==> config.mk <==
export PLATFORM = asap7
export DESIGN_NAME = arbitro_rr_mux4x1
export DESIGN_NICKNAME = d
export VERILOG_FILES = /design/src/rtl/arbitro_rr_mux4x1.sv
export SDC_FILE = /design/constraint.sdc
export NUM_CORES = 1
export LEC_CHECK = 0
export ABC_AREA = 1
export CORE_MARGIN = 1
export CORE_UTILIZATION = 35
export CORNER = WC
export CTS_CLUSTER_SIZE = 16
export DETAILED_ROUTE_END_ITERATION = 12
export DONT_BUFFER_PORTS = 1
export SYNTH_ARGS = -nofsm -noshare
export SYNTH_HDL_FRONTEND = slang
export SYNTH_SLANG_ARGS = --single-unit
==> constraint.sdc <==
# times in ps, capacitances in fF
create_clock -name clk -period 380 [get_ports clk]
set_clock_uncertainty 15 [all_clocks]
set_input_delay 95 -clock clk [delete_from_list [all_inputs] [get_ports clk]]
set_output_delay 95 -clock clk [all_outputs]
set_load 2 [all_outputs]
==> src/rtl/arbitro_rr_mux4x1.sv <==
// Round-robin arbiter/sequencer for the 4x1 memory mux. Serves each requesting
// lane for a burst of at most BURST_MAX transfers, then rotates to the next requester.
module arbitro_rr_mux4x1 #(
  parameter int BURST_MAX = 4
) (
  input  logic       clk,
  input  logic       reset_L,
  input  logic [3:0] req,
  output logic [3:0] grant,
  output logic [1:0] selector4x1,
  output logic       valid_input,
  output logic       busy
);

  localparam int CW = $clog2(BURST_MAX) + 1;

  typedef enum logic {
    IDLE  = 1'b0,
    GRANT = 1'b1
  } state_t;

  state_t          state_q, state_d;
  logic [1:0]      cur_q, cur_d;
  logic [1:0]      last_q, last_d;
  logic [CW-1:0]   bcnt_q, bcnt_d;
  logic            rel;

  // First requesting lane at or after s (wrapping); scanning downward lets the
  // lowest offset win. Returns s when nothing requests; callers guard on req != 0.
  function automatic logic [1:0] rr_search(input logic [3:0] r, input logic [1:0] s);
    logic [1:0] idx;
    rr_search = s;
    for (int k = 3; k >= 0; k--) begin
      idx = s + 2'(k);
      if (r[idx]) rr_search = idx;
    end
  endfunction

  // NOTE: sequential state uses non-blocking assignments so every register
  // samples the values from before the edge, independent of statement order.
  always_ff @(posedge clk) begin
    if (!reset_L) begin
      state_q <= IDLE;
      cur_q   <= 2'd0;
      last_q  <= 2'd3;
      bcnt_q  <= '0;
    end else begin
      state_q <= state_d;
      cur_q   <= cur_d;
      last_q  <= last_d;
      bcnt_q  <= bcnt_d;
    end
  end

  assign rel = !req[cur_q] || (valid_input && (bcnt_q == CW'(BURST_MAX - 1)));

  // NOTE: every signal written here gets a default first, so no path through
  // the case statement can leave one unassigned and infer a latch.
  always_comb begin
    state_d = state_q;
    cur_d   = cur_q;
    last_d  = last_q;
    bcnt_d  = bcnt_q;
    unique case (state_q)
      IDLE: begin
        if (req != 4'b0000) begin
          state_d = GRANT;
          cur_d   = rr_search(req, last_q + 2'd1);
          bcnt_d  = '0;
        end
      end
      GRANT: begin
        if (!rel) begin
          bcnt_d = bcnt_q + CW'(valid_input);
        end else begin
          last_d = cur_q;
          bcnt_d = '0;
          // The current lane is examined last, so a sole requester keeps
          // streaming with no bubble between bursts.
          if (req == 4'b0000) state_d = IDLE;
          else                cur_d   = rr_search(req, cur_q + 2'd1);
        end
      end
      default: state_d = IDLE;
    endcase
  end

  always_comb begin
    busy        = (state_q == GRANT);
    grant       = busy ? (4'b0001 << cur_q) : 4'b0000;
    selector4x1 = cur_q;
    valid_input = busy && req[cur_q];
  end

endmodule
* Word level (Yosys, flattened, before mapping)
Cells that the tools add are included.
W data, S select, Z words.
** Cells by class
- Reductions and logical operators :: 8
- Shifts and indexed selects :: 1
- Equality and inequality tests :: 4
- Bitwise operators :: 1
- Multiplexer cells :: 38
- Add/sub/neg operators :: 9
- $lt $le $gt $ge :: 9
** Operator list (count)
- $lt A2 B3 Y1 const B :: 9
- $mux W2 :: 11
- $bmux W1 S2 :: 9
- $mux W1 :: 12
- $add A2 B1 Y2 const B :: 4
- $add A2 B2 Y2 const B :: 4
- $mux W3 :: 2
- $pmux W3 S2 :: 1
- $logic_not A4 Y1 :: 1
- $mux W4 :: 1
- $ne A2 B2 Y1 const B :: 2
- $pmux W2 S2 :: 1
- $reduce_bool A4 Y1 :: 1
- $shl A1 B2 Y4 const A :: 1
- $add A3 B1 Y3 :: 1
- $eq A3 B2 Y1 const B :: 1
- $reduce_and A3 Y1 :: 1
- $logic_and A1 B1 Y1 :: 2
- $ne A2 B1 Y1 const B :: 1
- $pmux W1 S2 :: 1
- $reduce_and A2 Y1 :: 1
- $logic_not A1 Y1 :: 1
- $logic_or A1 B1 Y1 :: 1
- $not A1 Y1 :: 1
** Storage, ports and cells
- Bits of input ports :: 6
- Bits in registers :: 8
- Output and inout port bits :: 8
- Word-level logic and storage cells :: 74

* Longest topological paths before layout
Gate-level depths: netlist (run 1).
- Depth after elaboration :: 11
- Gate-level depth with buffers :: 11
- Mapped depth without buffers :: 10

* Worst setup path after synthesis (run 1)
OpenSTA, ideal clock, no wires.
- Path kind :: register to register
- Start :: register cur_q[0] (netlist: selector4x1[0])
- End :: register last_q[0]
- Path buffers :: 1
- Setup time :: 29.9 ps
- Stages on the path, launching flop included :: 11
- Clock period less this slack :: 418.8 ps
- Data arrival time :: 373.9 ps
- Setup slack :: -38.8 ps
- Required time :: 335.1 ps
- Path through :: DFFHQNx1 -> BUFx12f -> NOR2x1 -> OAI21x1 -> AOI21x1 -> INVx3 -> NOR2x2 -> NAND2x1 -> AOI21x1 -> AOI21x1 -> OAI21x1
** On the way
- Longest elaborated chain between the ends :: 6
- Elaborated cells between the ends (all ways) :: 7
- Classes of those cells :: 2 x mux; 5 x reduce/logical
** RTL lines
- start: declaration :: line 23 : logic [1:0] cur_q, cur_d;
- start signal: assignment :: line 49 : cur_q <= cur_d;
- $bmux W1 S2 :: line 92 : valid_input = busy && req[cur_q];
- $mux W1 (not written as such) :: line 92
- $logic_and A1 B1 Y1 :: line 92
- net valid_input :: line 11 : output logic valid_input,
- $logic_and A1 B1 Y1 :: line 55 : assign rel = !req[cur_q] || (valid_input && (bcnt_q == CW'(BURST_MAX - 1)));
- $logic_or A1 B1 Y1 :: line 55
- $reduce_and A2 Y1 (no source line)
- end signal: assignment :: line 50 : last_q <= last_d;
- end: declaration :: line 24 : logic [1:0] last_q, last_d;
The timed path passes the listed nets, and every way through them passes these cells. The select of a mux whose other input is x is not followed.
A chain may end at the register's enable or synchronous reset.

* Final worst setup path (run 1)
- Start :: register cur_q[0] (netlist: selector4x1[0])
- End :: output grant[0]
** On the way
- Longest elaborated chain between the ends :: 2
** RTL lines
- $shl A1 B2 Y4 :: line 90 : grant = busy ? (4'b0001 << cur_q) : 4'b0000;
- $mux W4 :: line 90
- end: declaration :: line 9 : output logic [3:0] grant,
No other way between the ends.

==> flow_summary.toml, run 1 <==
[floorplan]
dieArea_um2 = 69.11
ioPinCount = 14
start_util_pct = 35.87
die_h_um = 8.313
core.rowCount = 23
die-width_um = 8.313
core-area_um2 = 38.90

[critical_path]
worst-endpoint-arrival_ps = 303
end_kind = "output port"
crit_type = "flop to output port"
path_cells = "BUFx6f > BUFx6f > BUFx2 > NAND2x1 > NOR2x1"
path_buf_inv = 3
worstPathMaxFanout = 8
cp_num_cells = 5
reg2reg_depth = 10
crit_family = "buffers and inverters"
startpoint_type = "flop"
cp_data_required_time_ps = 270
slowest_delay_ps = 80
crit_top_cell = "BUFx6f"
slowest_stage = "DFFHQNx1"

[logic_synthesis]
yosys-top-cells-count = "23 x NAND2x1, 19 x NOR2x1, 15 x AOI21x1"
synth-seq-cells = 8
syn_area_per_cell_um2 = 0.1073
yosys.area.top_type = "DFFHQNx1"
yosysSeqAreaShare_pct = 16.72
synth_area_leaders = "DFFHQNx1 17%, NAND2x1 14%, AOI21x1 13%"
syn_area_um2 = 13.95
synth_flop_cell = "DFFHQNx1"
synthCells = 130
yosysWarnings = 1
yosys.cell_types.count = 23
yosysMostFrequentCell = "NAND2x1"
synth_top_area_share_pct = 16.72
synth_fp_nets = 136
async_reset_ff_share_pct = 0

[pwr]
power_per_cell_area_mw_per_mm2 = 12290
power_leakage_nw = 226.7
irDropWorstVdd_mv = 3.324

[placed_design]
io_buffer_count = 0
dp_hpwl_um = 244.5
routabilityCongestion = 0.4826
placed_area_um2 = 17.55

[cts]
cts.path.max_buffers = 2
root_buffer = "BUFx2"
h-tree-depth = 1
path_clk_slew_ps = 24
clkLatencyLatePin_ps = 55
cts_inserted_buffers = 3
clkSinkCount = 8
cts_tree = "done"

[timing]
setup_viol = 10
fin_crit_ps = 413.4
tightest_slew_ps = 68.22
relSlewSlack_pct = 78.68
fin_crit_sh_pct = 108.8
fmax_mhz = 2419
finalHoldViolations = 0
setup_ws_ps = -33.43
timing.hold.ws_ps = 20.27
slew_violations = 0
rsz0062_at_grt = "yes"

[route]
drt_iter0_markers = 11
ant_nets = 0
viasPerCell = 5.290
dr.pass1.iters = 3
num_vias = 1148
routedWlPerCell_um = 1.332
drc_errors = 0
wirelength_um = 289

[hold_path]
hold_class = "input pin to flop"
min_path_cells = 2

[layout]
diodes = 0
area_growth_pct = 36.15
layout.nets = 179
final_area_um2 = 19.00
final_util_pct = 48.84
layout-drive-gt1-share_pct = 42.11

[global_routing]
grt_pass1_vias = 1166
grt_overflow = 0
grt_use_total_pct = 5.758
grt_pass1_wl_um = 507
grt_max_degree = 9

[outcome]
status = "finished, violations left"
violations = "setup timing"

[run]
drv_cap = 0
[placed cells by master, fill, tap and decap left out]
| master | instances |
|---|---|
| BUFx2 | 30 |
| INVx3 | 1 |
| DFFHQNx1 | 8 |
| AND3x2 | 2 |
| BUFx6f | 9 |
| XNOR2x2 | 2 |
| XOR2x2 | 1 |
| NAND2x1 | 23 |
| INVx1 | 12 |
| OAI21x1 | 14 |
| INVx5 | 2 |
| OA21x2 | 6 |
| AND4x1 | 1 |
| BUFx3 | 7 |
| AND3x1 | 3 |
| NOR2x2 | 3 |
| AO21x1 | 5 |
| NOR2x1 | 17 |
| OR2x2 | 2 |
| AOI21x1 | 15 |
| INVx2 | 3 |
| AND2x4 | 2 |
| AOI211x1 | 1 |
| AND2x2 | 2 |
[path summary, 6_finish.rpt]
kind	from	to	slack, ps
max	selector4x1[0]$_SDFFE_PN0P_	grant[0]	-33
min	reset_L	selector4x1[0]$_SDFFE_PN0P_	20
min reg2reg	bcnt_q[1]$_SDFFE_PN0P_	bcnt_q[1]$_SDFFE_PN0P_	74
max reg2reg	selector4x1[0]$_SDFFE_PN0P_	selector4x1[0]$_SDFFE_PN0P_	-33
[per-stage QoR]
| stage | TNS (ps) | power, W | setup WS, ps | instances |
|---|---|---|---|---|
| CTS | -200.1 | 0.0002335 | -33.97 | 216 |
| floorplan | -108.0 | 0.0001650 | -34.90 | 130 |
| detailed placement | -85.85 | 0.0002029 | -23.44 | 204 |
| global route | -375.2 | 0.0002445 | -48.50 | 217 |
| finish | -245.5 | 0.0002335 | -33.43 | 217 |
| global placement | -56.60 | 0.0002005 | -21.20 | 204 |
[cells by family after synthesis]
family	synth area share (%)
buffers and inverters	10.97
flip-flops	16.72
AND/OR/NAND/NOR	35.84
AO/OA/AOI/OAI	33.02
XOR/XNOR	3.448
[timing repair]
item	4_1_cts	5_1_grt
hold buffers	0	0
gates resized for setup	16	1
endpoints found under the setup margin	13	11
pin swaps	13	4
setup buffers	9	1
[layer usage]
layer	share of wire, %	global-route usage, %	vias up	wire length (µm)
M7	0	0	-	0
M6	0	0	0	0
M5	3.5	1.281	0	10
M4	8.7	2.012	7	25
M3	50	11.93	50	145
M2	37	12.64	593	107
M1	-	-	498	-
[report_power, final]
group / internal [W] / switching [W] / leakage (nW)
clock network: 0.00000628 / 0.00000658 / 2.83
registers: 0.0000275 / 0.00000352 / 23.1
logic: 0.0000926 / 0.0000968 / 201
total: 0.000126 / 0.000107 / 227
[flip-flops by register name (all words and copies together) (netlist names)]
register / flops
busy: 1
last_q: 2
bcnt_q: 3
selector4x1: 2
[cell type report]
type / instances / area, µm²
inverter: 18 / 0.9769
multi-input combinational: 99 / 10.24
fill: 221 / 19.90
timing repair buffer: 43 / 3.893
sequential: 8 / 2.333
clock buffer: 3 / 0.2187
tap: 46 / 1.341
(Power assumes the default switching activity.)
==> run 2, diff against run 1 <==
--- a/config.mk
+++ b/config.mk
@@ -6,12 +6,14 @@
 export NUM_CORES = 1
 export LEC_CHECK = 0
 export ABC_AREA = 1
+export CAP_MARGIN = 40
 export CORE_MARGIN = 1
 export CORE_UTILIZATION = 35
 export CORNER = WC
 export CTS_CLUSTER_SIZE = 16
 export DETAILED_ROUTE_END_ITERATION = 12
 export DONT_BUFFER_PORTS = 1
+export HOLD_SLACK_MARGIN = 8.0
 export SYNTH_ARGS = -nofsm -noshare
 export SYNTH_HDL_FRONTEND = slang
 export SYNTH_SLANG_ARGS = --single-unit
==> constraint.sdc (replaced) <==
# times in ps, capacitances in fF
create_clock -name clk -period 530 [get_ports clk]
set_clock_uncertainty 15 [all_clocks]
set_input_delay 132.5 -clock clk [delete_from_list [all_inputs] [get_ports clk]]
set_output_delay 132.5 -clock clk [all_outputs]
set_load 2 [all_outputs]
==> flow_summary.toml, run 2 (synthesis results as in run 1) <==
[route]
wirelength_um = 231
dr_wl_m3_um = 120
ant_nets = 0
viasPerCell = 5.458
dr.pass1.iters = 2
routedWlPerCell_um = 1.291
m4_length_um = 16
num_vias = 977
drc_errors = 0
drt_iter0_markers = 16
wl_m2_um = 84

[floorplan]
die_h_um = 8.313
core.rowCount = 23
core-area_um2 = 38.90
start_util_pct = 35.87
die-width_um = 8.313
ioPinCount = 14
dieArea_um2 = 69.11

[hold_path]
min_path_cells = 2
hold_class = "input pin to flop"
min_from = "reset_L"
hold_path_end = "selector4x1[0]$_SDFFE_PN0P_"

[timing]
finalHoldViolations = 0
tns_ps = 0
setup_viol = 0
fin_crit_ps = 513.6
relSlewSlack_pct = 59.96
timing.hold.ws_ps = 54.44
rsz0062_at_grt = "no"
tightest_slew_ps = 128.1
setup_ws_ps = 16.36
slew_violations = 0
fin_crit_sh_pct = 96.91
fmax_mhz = 1947

[layout]
largest_reg_flops = 3
layout-drive-gt1-share_pct = 22.56
instances_no_fill = 179
layout_commonest_cell = "NAND2x1"
diodes = 0
layout.nets = 141
largest_register = "bcnt_q"
layout_common_cells = "23 x NAND2x1, 19 x NOR2x1, 15 x AOI21x1, 14 x INVx1, 14 x OAI21x1"
area_growth_pct = 9.509

[cts]
cts_tree = "done"
h-tree-depth = 1
root_buffer = "BUFx2"
path_clk_slew_ps = 25
cts.hold.buffers_added = 0
cts_inserted_buffers = 3
cts.path.max_buffers = 2
clkLatencyLatePin_ps = 56
clkSinkCount = 8

[placed_design]
io_buffer_count = 0
routabilityCongestion = 0.4727
place_inst = 174
dp_slack_ps = 44.97
dp_hpwl_um = 210.7

[global_routing]
grt_overflow = 0
grt_pass1_vias = 968
grt_max_degree = 10
grt_pass1_wl_um = 408
grt_use_total_pct = 4.688

[pwr]
irDropWorstVdd_mv = 1.833
power_leakage_nw = 149.9
p_total_w = 0.0001307
power_per_cell_area_mw_per_mm2 = 8552

[run]
drv_cap = 0

[critical_path]
worst-r2r-setup-slack_ps = 65
r2r-start = "selector4x1[0]$_SDFFE_PN0P_"
worstReg2RegEnd = "selector4x1[0]$_SDFFE_PN0P_"
startpoint = "selector4x1[1]$_SDFFE_PN0P_"
slowest_delay_ps = 124
worst-endpoint-arrival_ps = 366
path_cells = "INVx5 > OAI21x1 > AOI21x1 > BUFx2"
startpoint_type = "flop"
cp_data_required_time_ps = 383
crit_type = "flop to output port"
reg2reg_depth = 9
slowest_stage = "DFFHQNx2"
end_kind = "output port"
worstPathMaxFanout = 8

[outcome]
status = "finished clean"
-- run 2: worst max path at each step --
stage	to	slack [ps]	depth (start not counted)
after floorplan	last_q[0]$_SDFFE_PN1P_	79	10
after global routing	valid_input	4	4
after CTS	valid_input	8	4
after global placement	valid_input	49	5
after detailed placement	valid_input	45	5
final	valid_input	16	4
-- run 2: final cells by class --
class	count	area, µm²
fill	227	23.62
multi-input combinational	99	10.09
sequential	8	2.362
tap	46	1.341
inverter	18	0.9040
timing repair buffer	5	0.3645
clock buffer	3	0.2187
-- run 2: through the flow --
step                cell area [µm²]  utilization, %
global route                  15.28           39.28
finish                        15.28           39.28
detailed placement            14.89           38.27
global placement              14.89           38.27
CTS                           15.12           38.87
floorplan                     13.95               -
-- run 2: per-layer routing --
metal	global-route usage, %	part of all wire [%]
M2	9.145	36
M3	10.19	52
M4	1.829	6.9
M5	1.537	3.9
M6	0	0
M7	0	0
-- run 2: repair_timing --
item / 4_1_cts / 5_1_grt
gates resized for setup: 1 / 1
endpoints found under the setup margin: 1 / 1
setup buffers: 0 / 2
-- run 2: where the power goes --
part / total, W / internal [W] / switching [W]
clock: 0.00000913 / 0.00000450 / 0.00000463
sequential: 0.0000274 / 0.0000202 / 0.00000717
combinational: 0.0000941 / 0.0000386 / 0.0000554
-- run 2: worst max-delay path, delay by kind of cell, from the launching register on --
family          cells  cell delay, ps
buf+inv             2              92
compound gates      2              91
flops               1             124
==> run 3, diff against run 2 <==
--- a/config.mk
+++ b/config.mk
@@ -8,12 +8,13 @@
 export ABC_AREA = 1
 export CAP_MARGIN = 40
 export CORE_MARGIN = 1
-export CORE_UTILIZATION = 35
+export CORE_UTILIZATION = 65
 export CORNER = WC
 export CTS_CLUSTER_SIZE = 16
 export DETAILED_ROUTE_END_ITERATION = 12
 export DONT_BUFFER_PORTS = 1
 export HOLD_SLACK_MARGIN = 8.0
+export PLACE_DENSITY = 0.84
 export SYNTH_ARGS = -nofsm -noshare
 export SYNTH_HDL_FRONTEND = slang
 export SYNTH_SLANG_ARGS = --single-unit
==> flow_summary.toml, run 3 (synthesis results as in run 1) <==
[floorplan]
core.rowCount = 16
core-area_um2 = 19.83
die_h_um = 6.633
ioPinCount = 14
die-width_um = 6.633
start_util_pct = 70.37
dieArea_um2 = 44.00

[timing]
tns_ps = 0
tightest_slew_ps = 158.8
fin_crit_sh_pct = 93.76
fin_crit_ps = 496.9
slew_violations = 0
finalHoldViolations = 0
relSlewSlack_pct = 50.39
fmax_mhz = 2012
setup_viol = 0
timing.hold.ws_ps = 59.58
rsz0062_at_grt = "no"

[layout]
layout_common_cells = "23 x NAND2x1, 19 x NOR2x1, 15 x AOI21x1, 14 x INVx1, 14 x OAI21x1"
largest_reg_flops = 3
instances_no_fill = 161
area_growth_pct = 4.284
largest_register = "bcnt_q"
diodes = 0
layout_commonest_cell = "NAND2x1"
layout-drive-gt1-share_pct = 18.60
layout.nets = 137

[critical_path]
crit_type = "flop to output port"
worst-endpoint-arrival_ps = 349
startpoint = "selector4x1[0]$_SDFFE_PN0P_"
slowest_stage = "DFFHQNx1"
path_cells = "NOR2x1 > OAI21x1 > AOI21x1"
r2r-start = "selector4x1[0]$_SDFFE_PN0P_"
startpoint_type = "flop"
cp_data_required_time_ps = 383
slowest_delay_ps = 137
worstPathMaxFanout = 9
end_kind = "output port"

[global_routing]
grt.busiest_layer = "M3"
use_m4_pct = 2.647
use_m3_pct = 14.15
grt_overflow = 0
grt_pass1_wl_um = 375
m2_usage_pct = 13.78
grt_use_total_pct = 6.703
grt_max_degree = 12
grt_pass1_vias = 943

[route]
routedWlPerCell_um = 1.366
drc_errors = 0
ant_nets = 0
drt_iter0_markers = 12
viasPerCell = 6.155
num_vias = 991
dr_wl_m3_um = 107
m4_length_um = 16
wirelength_um = 220
wl_m2_um = 84
dr.pass1.iters = 2

[placed_design]
dp_hpwl_um = 191.1
io_buffer_count = 0
place_inst = 158
routabilityCongestion = 0.4709

[pwr]
p_total_w = 0.0001282
power_per_cell_area_mw_per_mm2 = 8811
power_leakage_nw = 143.7
irDropWorstVdd_mv = 3.466

[cts]
path_clk_slew_ps = 25
cts_tree = "done"
cts_resized = 0
cts_inserted_buffers = 3
clkSinkCount = 8
cts_setup_buffers = 0
clkLatencyLatePin_ps = 57
h-tree-depth = 1
cts.hold.buffers_added = 0
root_buffer = "BUFx2"
cts.path.max_buffers = 2

[hold_path]
hold_class = "input pin to flop"
min_from = "reset_L"

[outcome]
status = "finished clean"

[run]
drv_cap = 0
run 3: changes by cell type in the layout (fill, tap and decap cells not counted), sizes merged:
cell and change:
BUF -4
run 3: where the power goes:
| part | total [W] | switching [W] | internal [W] |
|---|---|---|---|
| combinational | 0.0000903 | 0.0000531 | 0.0000371 |
| sequential | 0.0000285 | 0.00000871 | 0.0000198 |
| clock | 0.00000938 | 0.00000488 | 0.00000450 |
run 3: worst paths after layout:
kind                                               end  cells after the start  slack [ps]
worst max-delay path                       valid_input                      3          33
worst min-delay path            bcnt_q[2]$_SDFFE_PN0P_                      1          60
worst max register to register  last_q[0]$_SDFFE_PN1P_                      9          54
worst min register to register  bcnt_q[1]$_SDFFE_PN0P_                      1          72
run 3: cell type report:
cell class / count / area (µm²)
multi-input cells: 99 / 10.09
clock buffers: 3 / 0.2187
flip-flops and latches: 8 / 2.333
well taps: 32 / 0.9331
repair buffers: 1 / 0.07290
inverters: 18 / 0.9040
fillers: 135 / 5.278
run 3: worst max-delay path, delay by kind of cell, from the launching register on:
family           cells  cell delay (ps)
flip-flops           1              137
AO/OA/AOI/OAI        2               99
AND/OR/NAND/NOR      1               56
run 3: routing by layer:
metal,part of all wire [%],vias up
M7,0,-
M6,0,0
M5,5.0,0
M4,7.3,11
M3,49,48
M2,38,518
M1,-,414
run 3: through the flow:
step                      instance area [µm²]  setup WS [ps]  util, %
after floorplan                         13.95          79.16        -
after detailed placement                14.33          46.33    72.28
after global placement                  14.33          54.35    72.28
after global routing                    14.55          16.82    73.38
final                                   14.55          33.07    73.38
after CTS                               14.55          30.35    73.38
